<file path="src/rtl/bt656_pkg.sv">
// Shared BT.656 timing-reference definitions for the sync decoder and the matching encoder.
// Holds the preamble bytes, the XY code table, the preamble FSM states and the protection function.
package bt656_pkg;

  localparam logic [7:0] ByteFf   = 8'hFF;
  localparam logic [7:0] ByteZero = 8'h00;

  // Indexed by {F, V, H}, so a code is valid only if it equals the entry its own flags select.
  localparam logic [7:0] XyCodes [8] = '{
    8'h80, 8'h9D, 8'hAB, 8'hB6, 8'hC7, 8'hDA, 8'hEC, 8'hF1
  };

  typedef enum logic [1:0] {
    StSeek,
    StFf1,
    StZ1,
    StZ2
  } pre_state_e;

  function automatic logic [3:0] fvh_to_p(input logic f, input logic v, input logic h);
    return {v ^ h, f ^ h, f ^ v, f ^ v ^ h};
  endfunction

endpackage

</file>
<file path="src/rtl/bt656_sync_decoder_if.sv">
// Byte-stream input and decoded timing/pixel outputs of the BT.656 sync decoder.
// The master side is the video source plus its consumer; the slave side is the decoder.
interface bt656_sync_decoder_if #(
  parameter int unsigned CNT_W = 16
);

  logic [7:0]       din;
  logic             din_en;
  logic [7:0]       pix;
  logic             pix_valid;
  logic             hd;
  logic             vd;
  logic             field;
  logic             sav_pulse;
  logic             eav_pulse;
  logic             prot_err;
  logic             seq_err;
  logic             len_err;
  logic [CNT_W-1:0] line_len;
  logic [CNT_W-1:0] line_cnt;
  logic             locked;

  modport master (
    output din, din_en,
    input  pix, pix_valid, hd, vd, field, sav_pulse, eav_pulse,
    input  prot_err, seq_err, len_err, line_len, line_cnt, locked
  );

  modport slave (
    input  din, din_en,
    output pix, pix_valid, hd, vd, field, sav_pulse, eav_pulse,
    output prot_err, seq_err, len_err, line_len, line_cnt, locked
  );

endinterface

</file>
<file path="src/rtl/bt656_xy_check.sv">
// Combinational XY validation and F/V/H extraction for a BT.656 timing-reference code.
module bt656_xy_check
  import bt656_pkg::*;
(
  input  logic [7:0] xy,
  output logic       f,
  output logic       v,
  output logic       h,
  output logic       valid
);

  assign f = xy[6];
  assign v = xy[5];
  assign h = xy[4];

  // Covers both the protection nibble and the mandatory XY[7]=1.
  assign valid = (xy == XyCodes[xy[6:4]]);

endmodule

</file>
<file path="src/rtl/bt656_sync_decoder.sv">
// BT.656 receive-side sync decoder: finds FF 00 00 XY codes, tracks F/V/H, strobes active
// pixels, measures line length, counts lines per field and reports lock and framing errors.
module bt656_sync_decoder
  import bt656_pkg::*;
#(
  parameter int unsigned ACTIVE_LEN = 7,
  parameter int unsigned LOCK_LINES = 2,
  parameter int unsigned CNT_W      = 16
) (
  input logic                 clk,
  input logic                 rsted_n,
  bt656_sync_decoder_if.slave bus
);

  localparam int unsigned      GoodW     = $clog2(LOCK_LINES + 1);
  localparam logic [CNT_W-1:0] ActiveLen = CNT_W'(ACTIVE_LEN);
  localparam logic [GoodW-1:0] LockLines = GoodW'(LOCK_LINES);

  pre_state_e       state_q;
  logic             hd_q;
  logic             vd_q;
  logic             field_q;
  logic             brk_q;
  logic             pix_valid_q;
  logic             sav_q;
  logic             eav_q;
  logic             prot_q;
  logic             seq_q;
  logic             len_q;
  logic             locked_q;
  logic [7:0]       pix_q;
  logic [CNT_W-1:0] pix_cnt_q;
  logic [CNT_W-1:0] line_len_q;
  logic [CNT_W-1:0] line_cnt_q;
  logic [GoodW-1:0] good_q;

  logic [7:0] din;
  logic       din_en;
  logic       xy_f;
  logic       xy_v;
  logic       xy_h;
  logic       xy_valid;
  logic       is_ff;
  logic       is_zero;
  logic       pix_hit;
  logic       len_bad;
  logic       pre_fail;

  assign din    = bus.din;
  assign din_en = bus.din_en;

  bt656_xy_check u_xy_check (
    .xy    (din),
    .f     (xy_f),
    .v     (xy_v),
    .h     (xy_h),
    .valid (xy_valid)
  );

  assign is_ff    = (din == ByteFf);
  assign is_zero  = (din == ByteZero);
  assign pix_hit  = hd_q & ~vd_q & ~is_ff & ~is_zero;
  assign len_bad  = ~xy_v & (pix_cnt_q != ActiveLen);
  // A partial preamble that is neither continued by 00 nor restarted by FF.
  assign pre_fail = ((state_q == StFf1) | (state_q == StZ1)) & ~is_ff & ~is_zero;

  always_ff @(posedge clk or negedge rsted_n) begin
    if (!rsted_n) begin
      state_q     <= StSeek;
      hd_q        <= 1'b0;
      vd_q        <= 1'b1;
      field_q     <= 1'b0;
      brk_q       <= 1'b0;
      pix_valid_q <= 1'b0;
      sav_q       <= 1'b0;
      eav_q       <= 1'b0;
      prot_q      <= 1'b0;
      seq_q       <= 1'b0;
      len_q       <= 1'b0;
      locked_q    <= 1'b0;
      pix_q       <= '0;
      pix_cnt_q   <= '0;
      line_len_q  <= '0;
      line_cnt_q  <= '0;
      good_q      <= '0;
    end else begin
      pix_valid_q <= 1'b0;
      sav_q       <= 1'b0;
      eav_q       <= 1'b0;
      prot_q      <= 1'b0;
      seq_q       <= 1'b0;
      len_q       <= 1'b0;
      if (din_en) begin
        pix_q       <= din;
        pix_valid_q <= pix_hit;
        if (pix_hit && (pix_cnt_q != '1)) begin
          pix_cnt_q <= pix_cnt_q + 1'b1;
        end
        // FF inside the window ends it at once; brk_q remembers a code is now owed.
        if (hd_q && is_ff) begin
          hd_q  <= 1'b0;
          brk_q <= 1'b1;
        end
        if (pre_fail && brk_q) begin
          seq_q    <= 1'b1;
          brk_q    <= 1'b0;
          good_q   <= '0;
          locked_q <= 1'b0;
        end
        unique case (state_q)
          StSeek: begin
            if (is_ff) state_q <= StFf1;
          end
          StFf1: begin
            if (is_zero)     state_q <= StZ1;
            else if (!is_ff) state_q <= StSeek;
          end
          StZ1: begin
            if (is_zero)    state_q <= StZ2;
            else if (is_ff) state_q <= StFf1;
            else            state_q <= StSeek;
          end
          StZ2: begin
            state_q <= StSeek;
            brk_q   <= 1'b0;
            if (!xy_valid) begin
              prot_q   <= 1'b1;
              good_q   <= '0;
              locked_q <= 1'b0;
            end else if (!xy_h) begin
              sav_q     <= 1'b1;
              hd_q      <= 1'b1;
              pix_cnt_q <= '0;
              vd_q      <= xy_v;
              field_q   <= xy_f;
            end else begin
              eav_q   <= 1'b1;
              hd_q    <= 1'b0;
              vd_q    <= xy_v;
              field_q <= xy_f;
              len_q   <= len_bad;
              if (!xy_v) line_len_q <= pix_cnt_q;
              if (xy_f != field_q) begin
                line_cnt_q <= '0;
              end else if (line_cnt_q != '1) begin
                line_cnt_q <= line_cnt_q + 1'b1;
              end
              if (len_bad) begin
                good_q   <= '0;
                locked_q <= 1'b0;
              end else if (!xy_v && (good_q != LockLines)) begin
                good_q   <= good_q + 1'b1;
                locked_q <= ((good_q + 1'b1) == LockLines);
              end
            end
          end
          default: state_q <= StSeek;
        endcase
      end
    end
  end

  assign bus.pix       = pix_q;
  assign bus.pix_valid = pix_valid_q;
  assign bus.hd        = hd_q;
  assign bus.vd        = vd_q;
  assign bus.field     = field_q;
  assign bus.sav_pulse = sav_q;
  assign bus.eav_pulse = eav_q;
  assign bus.prot_err  = prot_q;
  assign bus.seq_err   = seq_q;
  assign bus.len_err   = len_q;
  assign bus.line_len  = line_len_q;
  assign bus.line_cnt  = line_cnt_q;
  assign bus.locked    = locked_q;

endmodule

</file>
<file path="src/flat_wrapper.sv">
// flat-port wrapper written by rule: the top's interface ports become plain ports
module bt656_sync_decoder_flat import bt656_pkg::*;
#(
  parameter int unsigned ACTIVE_LEN = 7,
  parameter int unsigned LOCK_LINES = 2,
  parameter int unsigned CNT_W      = 16
)
  (clk, rsted_n, bus_din, bus_din_en, bus_pix, bus_pix_valid, bus_hd, bus_vd, bus_field, bus_sav_pulse, bus_eav_pulse, bus_prot_err, bus_seq_err, bus_len_err, bus_line_len, bus_line_cnt, bus_locked);
  bt656_sync_decoder_if #(.CNT_W(CNT_W)) bus_i ();
  input logic clk;
  input logic rsted_n;
  input wire logic [$bits(bus_i.din)-1:0] bus_din;
  input wire logic [$bits(bus_i.din_en)-1:0] bus_din_en;
  output wire logic [$bits(bus_i.pix)-1:0] bus_pix;
  output wire logic [$bits(bus_i.pix_valid)-1:0] bus_pix_valid;
  output wire logic [$bits(bus_i.hd)-1:0] bus_hd;
  output wire logic [$bits(bus_i.vd)-1:0] bus_vd;
  output wire logic [$bits(bus_i.field)-1:0] bus_field;
  output wire logic [$bits(bus_i.sav_pulse)-1:0] bus_sav_pulse;
  output wire logic [$bits(bus_i.eav_pulse)-1:0] bus_eav_pulse;
  output wire logic [$bits(bus_i.prot_err)-1:0] bus_prot_err;
  output wire logic [$bits(bus_i.seq_err)-1:0] bus_seq_err;
  output wire logic [$bits(bus_i.len_err)-1:0] bus_len_err;
  output wire logic [$bits(bus_i.line_len)-1:0] bus_line_len;
  output wire logic [$bits(bus_i.line_cnt)-1:0] bus_line_cnt;
  output wire logic [$bits(bus_i.locked)-1:0] bus_locked;
  assign bus_i.din = bus_din;
  assign bus_i.din_en = bus_din_en;
  assign bus_pix = bus_i.pix;
  assign bus_pix_valid = bus_i.pix_valid;
  assign bus_hd = bus_i.hd;
  assign bus_vd = bus_i.vd;
  assign bus_field = bus_i.field;
  assign bus_sav_pulse = bus_i.sav_pulse;
  assign bus_eav_pulse = bus_i.eav_pulse;
  assign bus_prot_err = bus_i.prot_err;
  assign bus_seq_err = bus_i.seq_err;
  assign bus_len_err = bus_i.len_err;
  assign bus_line_len = bus_i.line_len;
  assign bus_line_cnt = bus_i.line_cnt;
  assign bus_locked = bus_i.locked;
  bt656_sync_decoder #(.ACTIVE_LEN(ACTIVE_LEN), .LOCK_LINES(LOCK_LINES), .CNT_W(CNT_W)) u_core (.clk(clk), .rsted_n(rsted_n), .bus(bus_i));
endmodule
</file>
<file path="config.mk">
export PLATFORM = ihp-sg13g2
export DESIGN_NAME = bt656_sync_decoder_flat
export DESIGN_NICKNAME = d
export VERILOG_FILES = /design/src/rtl/bt656_pkg.sv /design/src/rtl/bt656_sync_decoder_if.sv /design/src/rtl/bt656_xy_check.sv /design/src/rtl/bt656_sync_decoder.sv /design/src/flat_wrapper.sv
export SDC_FILE = /design/constraint.sdc
export NUM_CORES = 1
export LEC_CHECK = 0
export ABC_AREA = 0
export BUFFER_PORTS_ARGS = -buffer_cell sg13g2_buf_2
export CORE_ASPECT_RATIO = 1.1
export CORE_MARGIN = 35
export CORE_UTILIZATION = 55
export CTS_CLUSTER_SIZE = 4
export DETAILED_ROUTE_END_ITERATION = 8
export PLACE_DENSITY_LB_ADDON = 0.15
export REMOVE_ABC_BUFFERS = 1
export SYNTH_ARGS = -nofsm -noshare
export SYNTH_HDL_FRONTEND = slang
export SYNTH_SLANG_ARGS = --single-unit
</file>
<file path="constraint.sdc">
create_clock -name clk -period 3.1 [get_ports clk]
set_input_delay 0.31 -clock clk [delete_from_list [all_inputs] [get_ports clk]]
set_output_delay 0.31 -clock clk [all_outputs]
set_load 0.005 [all_outputs]
</file>
==> results.sh, run 1 <==
export IMPL_reg2regPathDepth=8
export IMPL_wl_mm=11.50
export IMPL_diodes=0
export IMPL_max_cap_viol_count=0
export IMPL_synth_top_area_share_pct=54.71
export IMPL_clk_latency_ns=0.34
export IMPL_core_area_mm2=0.01121
export IMPL_clockRootBuffer="buf_4"
export IMPL_crit_path_end_kind="flop"
export IMPL_violations="max-fanout violations"
export IMPL_ys_ff_latch=71
export IMPL_switching_share_pct=14.44
export IMPL_crit_arrival_ns=1.87
export IMPL_period_minus_slack_ns=1.670
export IMPL_netlist_area_mm2=0.006358
export IMPL_gr_usage_all_layers_pct=5.073
export IMPL_final_hold_viol_count=0
export IMPL_via_count=2722
export IMPL_clk_pin_slew_ns=0.03
export IMPL_nets=442
export IMPL_cts_tree="built"
export IMPL_ir_drop_mv=3.296
export IMPL_crit_end="u_core.bus.line_cnt[9]$_DFFE_PN0P_"
export IMPL_start_util_pct=56.73
export IMPL_r2r_start="u_core.state_q[1]$_DFFE_PN0P_"
export IMPL_fp_row_count=29
export IMPL_seq_area_frac_synth_pct=54.71
export IMPL_grt_pass1_vias=2772
export IMPL_ys_flop_type="dfrbpq_1"
export IMPL_grt_max_degree=17
export IMPL_initialDrtViolationCount=126
export IMPL_worstSetupPathType="input pin to flop"
export IMPL_reg2reg_slack_ns=1.54
export IMPL_netlist_instances=343
export IMPL_cts_sinks=71
export IMPL_overflow=0
export IMPL_synth_area_leaders="dfrbpq_1 55%, mux2_1 4.6%, o21ai_1 4.6%"
export IMPL_ioPinCount=61
export IMPL_yosysTopAreaCell="dfrbpq_1"
export IMPL_leakage_nw=286.3
export IMPL_startpoint="bus_din[5]"
export IMPL_worst_ep_required_time_ns=3.30
export IMPL_p_comb_share_pct=2.8
export IMPL_whs_ns=0.1551
export IMPL_yosysWarnings=1
export IMPL_n_tap_cell=0
export IMPL_cell_internal_pwr_mw=1.659
export IMPL_grt_pass1_wl_mm=17.81
export IMPL_drtPass1Iterations=4
export IMPL_ctsResizeCount=0
export IMPL_layout_commonest_cell="dfrbpq_1"
export IMPL_drv_slew=0
export IMPL_io_buffers=60
export IMPL_wire_per_inst_um=26.26
export IMPL_final_cell_mix="71 x dfrbpq_1, 61 x buf_2, 34 x nor2_1"
export IMPL_setup_viol=0
export IMPL_cts_setup_buffers=0
export IMPL_fin_worst_skew_ns=0.004651
export IMPL_status="complete, but fails checks"
export IMPL_crit_path_start_kind="input pin"
export IMPL_syn2layout_area_growth_pct=14.84
export IMPL_final_cells=438
export IMPL_ant_nets=0
export IMPL_final_setup_tns_ns=0
export IMPL_hp_class="input pin to flop"
export IMPL_switchingPower_mw=0.2800
export IMPL_crit_fanout=8
export IMPL_worst_pin_slew_ns=0.3553
export IMPL_rr_endpoint="u_core.bus.line_cnt[9]$_DFFE_PN0P_"
export IMPL_dieArea_mm2=0.03153
export IMPL_cts_hold_buf=0
export IMPL_die_h_um=182.8
export IMPL_clk_path_buf_depth=2
export IMPL_fanout_violations=1
export IMPL_cts_buffers=17
export IMPL_rsz0062_at_grt="no"
export IMPL_power_frac_clock_pct=33.1
export IMPL_dp_hpwl_mm=8.972
export IMPL_timing_slew_headroom_pct=85.83
export IMPL_p_seq_share_pct=64.1
export IMPL_gp_congestion=0.5072
export IMPL_drcViolationCount=0
export IMPL_drive_gt1_share_pct=21.46
export IMPL_syn_avg_cell_area_um2=18.54
export IMPL_grt_antenna_before_repair=0
export IMPL_fin_crit_sh_pct=53.88
export IMPL_synthDistinctLibCells=35
export IMPL_die_w_um=172.5
export IMPL_fmax_ghz=0.5987
export IMPL_h_tree_depth=4
export IMPL_vias_per_cell=6.215
export IMPL_pwr_density_cell_mw_per_mm2=265.6
export IMPL_dp_cells=412
## how the worst min path moves through the flow
| stage | startpoint | endpoint | slack (ns) | cells after the start |
|---|---|---|---|---|
| after global placement | u_core.brk_q$_DFFE_PN0P_ | u_core.brk_q$_DFFE_PN0P_ | 0.27 | 2 |
| final | bus_din[5] | u_core.bus.vd$_DFFE_PN1P_ | 0.16 | 2 |
| after CTS | bus_din[5] | u_core.bus.vd$_DFFE_PN1P_ | 0.15 | 2 |
| after floorplan | u_core.brk_q$_DFFE_PN0P_ | u_core.brk_q$_DFFE_PN0P_ | 0.26 | 2 |
| after global routing | bus_din[5] | u_core.bus.vd$_DFFE_PN1P_ | 0.14 | 2 |
| after detailed placement | u_core.brk_q$_DFFE_PN0P_ | u_core.brk_q$_DFFE_PN0P_ | 0.28 | 2 |
## cells in the mapped netlist, types with 11 or more instances
cell	instances
a21oi_1	17
and2_1	11
dfrbpq_1	71
inv_1	11
mux2_1	16
nand2_1	24
nand3_1	13
nor2_1	34
nor3_1	14
o21ai_1	32
xor2_1	11
## logic make-up after synthesis
family                 after synthesis  share of synthesized area, %
flip-flops                          71                         54.71
buffers and inverters               25                         4.252
AO/OA/AOI/OAI                       54                         7.962
AND/OR/NAND/NOR                    150                         21.58
XOR/XNOR                            18                         4.110
multiplexers                        25                         7.392
## critical path, stage by stage
cell     delay (ns)
buf_2          0.08
buf_1          0.13
nand3_1        0.12
nor3_1         0.13
o21ai_1        0.09
nand4_1        0.10
nand3_1        0.31
buf_1          0.21
inv_2          0.10
nand2_2        0.16
o21ai_1        0.13
## stage by stage
| step | cell area, um^2 | setup WS, ns | power (mW) | util, % |
|---|---|---|---|---|
| 3_5_place_dp | 6860 | 1.110 | 1.311 | 61.21 |
| 5_1_grt | 7301 | 1.301 | 1.992 | 65.14 |
| 6_report | 7301 | 1.430 | 1.939 | 65.14 |
| 3_3_place_gp | 6860 | 1.171 | 1.309 | 61.21 |
| 4_1_cts | 7301 | 1.468 | 1.952 | 65.14 |
| 2_1_floorplan | 6162 | 1.474 | 1.272 | - |
## power groups by stage
stage / logic, mW / registers, mW / clock network (mW)
finish: 0.0545 / 1.24 / 0.642
global route: 0.0610 / 1.24 / 0.689
CTS: 0.0558 / 1.24 / 0.654
detailed placement: 0.0561 / 1.25 / 0
global placement: 0.0546 / 1.25 / 0
floorplan: 0.0164 / 1.26 / 0
## sequential cells by signal (all words and copies together), names as in the netlist, 2 cells and up
register,flops
u_core.bus.line_len,16
u_core.bus.pix,8
u_core.state_q,2
u_core.bus.line_cnt,16
u_core.good_q,2
u_core.pix_cnt_q,16
## per-layer routing
| metal | up-vias | global-route usage (%) | routed length, um |
|---|---|---|---|
| Metal5 | - | 0 | 16 |
| Metal4 | 2 | 0 | 211 |
| Metal3 | 62 | 8.252 | 5185 |
| Metal2 | 1224 | 12.40 | 6089 |
| Metal1 | 1434 | - | - |
## final cells by class
type | instances | area [um^2]
inverter | 13 | 74.39
fill | 554 | 3906
multi-input combinational | 247 | 2609
timing repair buffer | 81 | 698.5
clock buffer | 17 | 391.9
clock inverter | 9 | 48.99
sequential | 71 | 3478
Note: power is estimated with default switching activity, not from simulation.
==> inputs of run 2 (changes only) <==
clock period = 1.8 ns   (was 3.1 ns; I/O delays follow)
==> run 2 against run 1 <==
Against the previous run:
- hold slack worse by 0.11 ns
- the run still ends with max-fanout violations unresolved
- first-iteration DRC count down 33%
- die area unchanged
- clock power up 73%
- sequential cell count unchanged
- wire length up 1.7%
- via count up 0.92%
- critical path depth down 5
- combinational power up 76%
- worst setup slack worse by 1.1 ns
- final area up 0.80%
- sequential power up 73%
==> results.sh, run 2 (synthesis gave the netlist of run 1 again) <==
export IMPL_status="complete, but fails checks"
export IMPL_violations="max-fanout violations"
export IMPL_crit_arrival_ns=1.68
export IMPL_cts_buffers=17
export IMPL_cts_tree="built"
export IMPL_core_area_mm2=0.01121
export IMPL_clk_pin_slew_ns=0.03
export IMPL_ir_drop_mv=3.230
export IMPL_syn2layout_area_growth_pct=15.75
export IMPL_crit_top_cell="nand3_1"
export IMPL_period_minus_slack_ns=1.469
export IMPL_overflow=0
export IMPL_ioPinCount=61
export IMPL_grt_pass1_wl_mm=18.60
export IMPL_diodes=0
export IMPL_whs_ns=0.04519
export IMPL_cts_hold_buf=0
export IMPL_drcViolationCount=0
export IMPL_dieArea_mm2=0.03153
export IMPL_gr_usage_all_layers_pct=5.251
export IMPL_nets=448
export IMPL_fp_row_count=29
export IMPL_crit_chain="nand4_1, nor3_1, nor2b_1, nand3_1, or4_1, nand3_1"
export IMPL_via_count=2747
export IMPL_initialDrtViolationCount=85
export IMPL_gp_congestion=0.5029
export IMPL_drive_gt1_share_pct=21.17
export IMPL_max_cap_viol_count=0
export IMPL_final_hold_viol_count=0
export IMPL_worst_ep_required_time_ns=2.01
export IMPL_die_h_um=182.8
export IMPL_layout_commonest_cell="dfrbpq_1"
export IMPL_crit_path_end_kind="flop"
export IMPL_wire_per_inst_um=26.35
export IMPL_clk_latency_ns=0.34
export IMPL_cp_depth=6
export IMPL_drtPass1Iterations=4
export IMPL_die_w_um=172.5
export IMPL_setup_viol=0
export IMPL_cts_sinks=71
export IMPL_drv_slew=0
export IMPL_fanout_violations=1
export IMPL_critical_path_top_delay_family="simple AND/OR/NAND/NOR gates"
export IMPL_min_path_cells=2
export IMPL_leakage_nw=278.1
export IMPL_worst_pin_slew_ns=0.3734
export IMPL_final_setup_tns_ns=0
export IMPL_timing_slew_headroom_pct=85.11
export IMPL_crit_fanout=7
export IMPL_fin_worst_skew_ns=0.006560
export IMPL_h_tree_depth=4
export IMPL_final_cell_mix="71 x dfrbpq_1, 60 x buf_2, 34 x nor2_1"
export IMPL_start_util_pct=56.73
export IMPL_startpoint="u_core.bus.line_cnt[4]$_DFFE_PN0P_"
export IMPL_grt_pass1_vias=2902
export IMPL_crit_path_start_kind="flop"
export IMPL_wl_mm=11.70
export IMPL_grt_max_degree=17
export IMPL_grt_antenna_before_repair=0
export IMPL_clockRootBuffer="buf_4"
export IMPL_hp_class="input pin to flop"
export IMPL_cts_setup_buffers=0
export IMPL_slowest_stage="nor3_1"
export IMPL_ctsResizeCount=0
export IMPL_ant_nets=0
export IMPL_slowest_delay_ns=0.32
export IMPL_fmax_ghz=0.6808
export IMPL_hold_start="bus_din_en"
export IMPL_worstSetupPathType="flop to flop"
export IMPL_path_buf_inv=0
export IMPL_pwr_density_cell_mw_per_mm2=455.2
export IMPL_n_tap_cell=0
export IMPL_clk_path_buf_depth=2
export IMPL_fin_crit_sh_pct=81.60
export IMPL_io_buffers=60
export IMPL_r2r_start="u_core.bus.line_cnt[4]$_DFFE_PN0P_"
export IMPL_vias_per_cell=6.187
export IMPL_rsz0062_at_grt="no"
export IMPL_reg2regPathDepth=6
export IMPL_dp_hpwl_mm=9.190
run 2: changes by cell type in the layout (fill, tap and decap cells not counted):
cell / previous run / this run
buf_2: 61 / 60
buf_1: 20 / 26
buf_8: 16 / 17
run 2: layer usage:
layer / part of all wire (%) / wire, um / global-route usage [%]
Metal4: 1.4 / 166 / 0
Metal5: 0 / 0 / 0
Metal2: 53 / 6161 / 12.57
Metal3: 46 / 5370 / 8.759
run 2: power by group:
part / internal (mW) / switching, mW
clock network: 0.684 / 0.430
logic: 0.0386 / 0.0574
registers: 2.13 / 0.00533
total: 2.86 / 0.493
run 2: layout make-up:
type	instances	area [um^2]
clock buffer	17	391.9
clock inverter	9	48.99
fill	570	3848
inverter	13	74.39
multi-input combinational	247	2609
sequential	71	3478
timing repair buffer	87	756.6
run 2: path summary, 6_finish.rpt:
| check | end | slack [ns] |
|---|---|---|
| max | u_core.bus.line_cnt[13]$_DFFE_PN0P_ | 0.33 |
| min | u_core.bus.seq_err$_DFF_PN0_ | 0.05 |
| max reg2reg | u_core.bus.line_cnt[13]$_DFFE_PN0P_ | 0.33 |
| min reg2reg | u_core.brk_q$_DFFE_PN0P_ | 0.29 |
| max in group asynchronous | u_core.bus.pix[6]$_DFFE_PN0P_ | 1.18 |
| min in group asynchronous | u_core.bus.line_len[13]$_DFFE_PN0P_ | 0.08 |
run 2: worst reg2reg max path, delay by kind of cell (launching register included):
family,cells,stage delay (ns)
flip-flops,1,0.25
AND/OR/NAND/NOR,6,1.09
run 2: stage by stage:
step / std cells / util (%) / cell area, um^2 / setup WS (ns) / power [mW]
3_5_place_dp: 418 / 61.73 / 6918 / 0.2166 / 2.259
4_1_cts: 444 / 65.66 / 7359 / 0.3446 / 3.373
6_report: 444 / 65.66 / 7359 / 0.3312 / 3.350
5_1_grt: 444 / 65.66 / 7359 / 0.1719 / 3.450
2_1_floorplan: 331 / - / 6162 / 0.3044 / 2.190
3_3_place_gp: 418 / 61.73 / 6918 / 0.2689 / 2.256
==> inputs of run 3 (changes only) <==
CORE_UTILIZATION = 51   (was 55)
clock period = 1.3 ns   (was 1.8 ns; I/O delays follow)
==> run 3 against run 2 <==
Against the previous run:
- power rose by 38%
- the run still ends with max-fanout violations unresolved
- first-iteration DRC count rose by 47%
- die area increased by 4.7%
- clock skew shrank 0.00078 ns
==> results.sh, run 3 (synthesis gave the netlist of run 1 again) <==
export IMPL_status="complete, but fails checks"
export IMPL_violations="max-fanout violations"
export IMPL_crit_fanout=5
export IMPL_initialDrtViolationCount=125
export IMPL_gr_usage_all_layers_pct=5.175
export IMPL_fin_crit_sh_pct=98.33
export IMPL_ant_nets=0
export IMPL_clk_pin_slew_ns=0.03
export IMPL_grt_max_degree=17
export IMPL_wl_mm=12.49
export IMPL_crit_chain="nand4_1, nor4_1, nor3_2, nand3_1, and2_1, o21ai_1, o21ai_1"
export IMPL_final_cell_mix="73 x buf_2, 69 x dfrbpq_1, 62 x buf_1"
export IMPL_ir_drop_mv=8.334
export IMPL_hold_start="bus_din[3]"
export IMPL_nFillCells=626
export IMPL_wire_per_inst_um=25.12
export IMPL_r2r_start="u_core.bus.line_cnt[6]$_DFFE_PN0P_"
export IMPL_slowest_stage="nor4_1"
export IMPL_clockRootBuffer="buf_4"
export IMPL_core_area_mm2=0.01203
export IMPL_fp_row_count=30
export IMPL_multi_input_area_mm2=0.002636
export IMPL_rr_endpoint="u_core.bus.line_cnt[6]$_DFFE_PN0P_"
export IMPL_worstSetupPathType="flop to flop"
export IMPL_nets=501
export IMPL_reg2regPathDepth=7
export IMPL_cts_buffers=17
export IMPL_drcViolationCount=0
export IMPL_cts_sinks=71
export IMPL_grt_util_metal4_pct=0.04071
export IMPL_io_buffers=60
export IMPL_dp_cells=465
export IMPL_fmax_ghz=0.7823
export IMPL_top_usage_layer="Metal2"
export IMPL_clk_path_buf_depth=2
export IMPL_n_tap_cell=0
export IMPL_pwr_density_cell_mw_per_mm2=589.6
export IMPL_leakage_nw=302.0
export IMPL_max_cap_viol_count=0
export IMPL_h_tree_depth=4
export IMPL_crit_path_start_kind="flop"
export IMPL_reg2reg_slack_ns=0.02
export IMPL_crit_arrival_ns=1.48
export IMPL_fanout_violations=1
export IMPL_clk_latency_ns=0.33
export IMPL_hp_class="input pin to flop"
export IMPL_crit_top_cell="o21ai_1"
export IMPL_worst_pin_slew_ns=0.3029
export IMPL_hold_end="u_core.bus.pix[3]$_DFFE_PN0P_"
export IMPL_drtPass1Iterations=4
export IMPL_vias_per_cell=5.763
export IMPL_final_cells=497
export IMPL_metal2_usage_pct=12.86
export IMPL_via_count=2864
export IMPL_dp_hpwl_mm=9.821
export IMPL_seqCellArea_mm2=0.003482
export IMPL_layout_commonest_cell="buf_2"
export IMPL_final_setup_tns_ns=0
export IMPL_die_w_um=176.5
export IMPL_setup_viol=0
export IMPL_start_util_pct=52.85
export IMPL_ioPinCount=61
export IMPL_gp_congestion=0.5038
export IMPL_use_metal3_pct=8.316
export IMPL_worst_ep_required_time_ns=1.50
export IMPL_min_path_cells=2
export IMPL_cts_tree="built"
export IMPL_period_minus_slack_ns=1.278
export IMPL_diodes=0
export IMPL_grt_antenna_before_repair=0
export IMPL_syn2layout_area_growth_pct=23.74
export IMPL_dieArea_mm2=0.03301
export IMPL_crit_path_end_kind="flop"
export IMPL_drive_gt1_share_pct=23.54
export IMPL_grt_pass1_vias=2998
export IMPL_cts_hold_buf=0
export IMPL_timing_slew_headroom_pct=87.92
export IMPL_overflow=0
export IMPL_grt_pass1_wl_mm=19.25
export IMPL_drv_slew=0
export IMPL_fin_worst_skew_ns=0.005782
export IMPL_final_hold_viol_count=0
export IMPL_whs_ns=0.02790
export IMPL_slowest_delay_ns=0.32
export IMPL_die_h_um=187.1
export IMPL_rsz0062_at_grt="yes"
## run 3: through the flow
step | utilization (%) | worst slack (ns) | power, mW | instance area, um^2
2_1_floorplan | - | -0.1456 | 3.033 | 6162
3_3_place_gp | 61.03 | -0.03128 | 3.132 | 7341
3_5_place_dp | 61.03 | -0.08749 | 3.134 | 7341
4_1_cts | 64.78 | 0.004355 | 4.679 | 7793
5_1_grt | 65.40 | -0.04517 | 4.780 | 7867
6_report | 65.40 | 0.02170 | 4.639 | 7867
## run 3: metal layers
| metal | routed length [um] | part of all wire (%) |
|---|---|---|
| Metal2 | 6771 | 54 |
| Metal3 | 5469 | 44 |
| Metal4 | 216 | 1.7 |
| Metal5 | 30 | 0.24 |
## run 3: worst max-delay path by stage
stage                     slack [ns]                                  to                                from
final                           0.02  u_core.bus.line_cnt[6]$_DFFE_PN0P_  u_core.bus.line_cnt[6]$_DFFE_PN0P_
after global routing           -0.05  u_core.bus.line_cnt[6]$_DFFE_PN0P_  u_core.bus.line_cnt[6]$_DFFE_PN0P_
after CTS                      0.004    u_core.pix_cnt_q[14]$_DFFE_PN0P_     u_core.pix_cnt_q[0]$_DFFE_PN0P_
after detailed placement       -0.09     u_core.pix_cnt_q[5]$_DFFE_PN0P_                          bus_din[6]
after global placement         -0.03     u_core.pix_cnt_q[6]$_DFFE_PN0P_                          bus_din[2]
after floorplan                -0.15  u_core.bus.line_cnt[5]$_DFFE_PN0P_                          bus_din[7]
## run 3: final cells by class
cell class / count / share of cell area [%]
clock buffer: 17 / 4.982
clock inverter: 9 / 0.6227
multi-input combinational: 247 / 33.51
inverter: 13 / 0.9456
sequential: 71 / 44.26
timing repair buffer: 140 / 15.68
## run 3: report_power, final
group	internal, mW	switching (mW)	total, mW
combinational	0.0590	0.0798	0.139
clock	0.946	0.591	1.54
sequential	2.96	0.00690	2.96
total	3.96	0.678	4.64
## run 3: timing repair
item | CTS | global route
gates resized for setup | 1 | 7
setup buffers | 0 | 6
endpoints found under the setup margin | 3 | 23
pin swaps | 0 | 14
cloned | 0 | 0
## run 3: critical path: cells and delay by family (launching register included)
family             cells  cell delay (ns)
and+or+nand+nor        5             0.84
DFF                    1             0.22
AOI/OAI and AO/OA      2             0.10
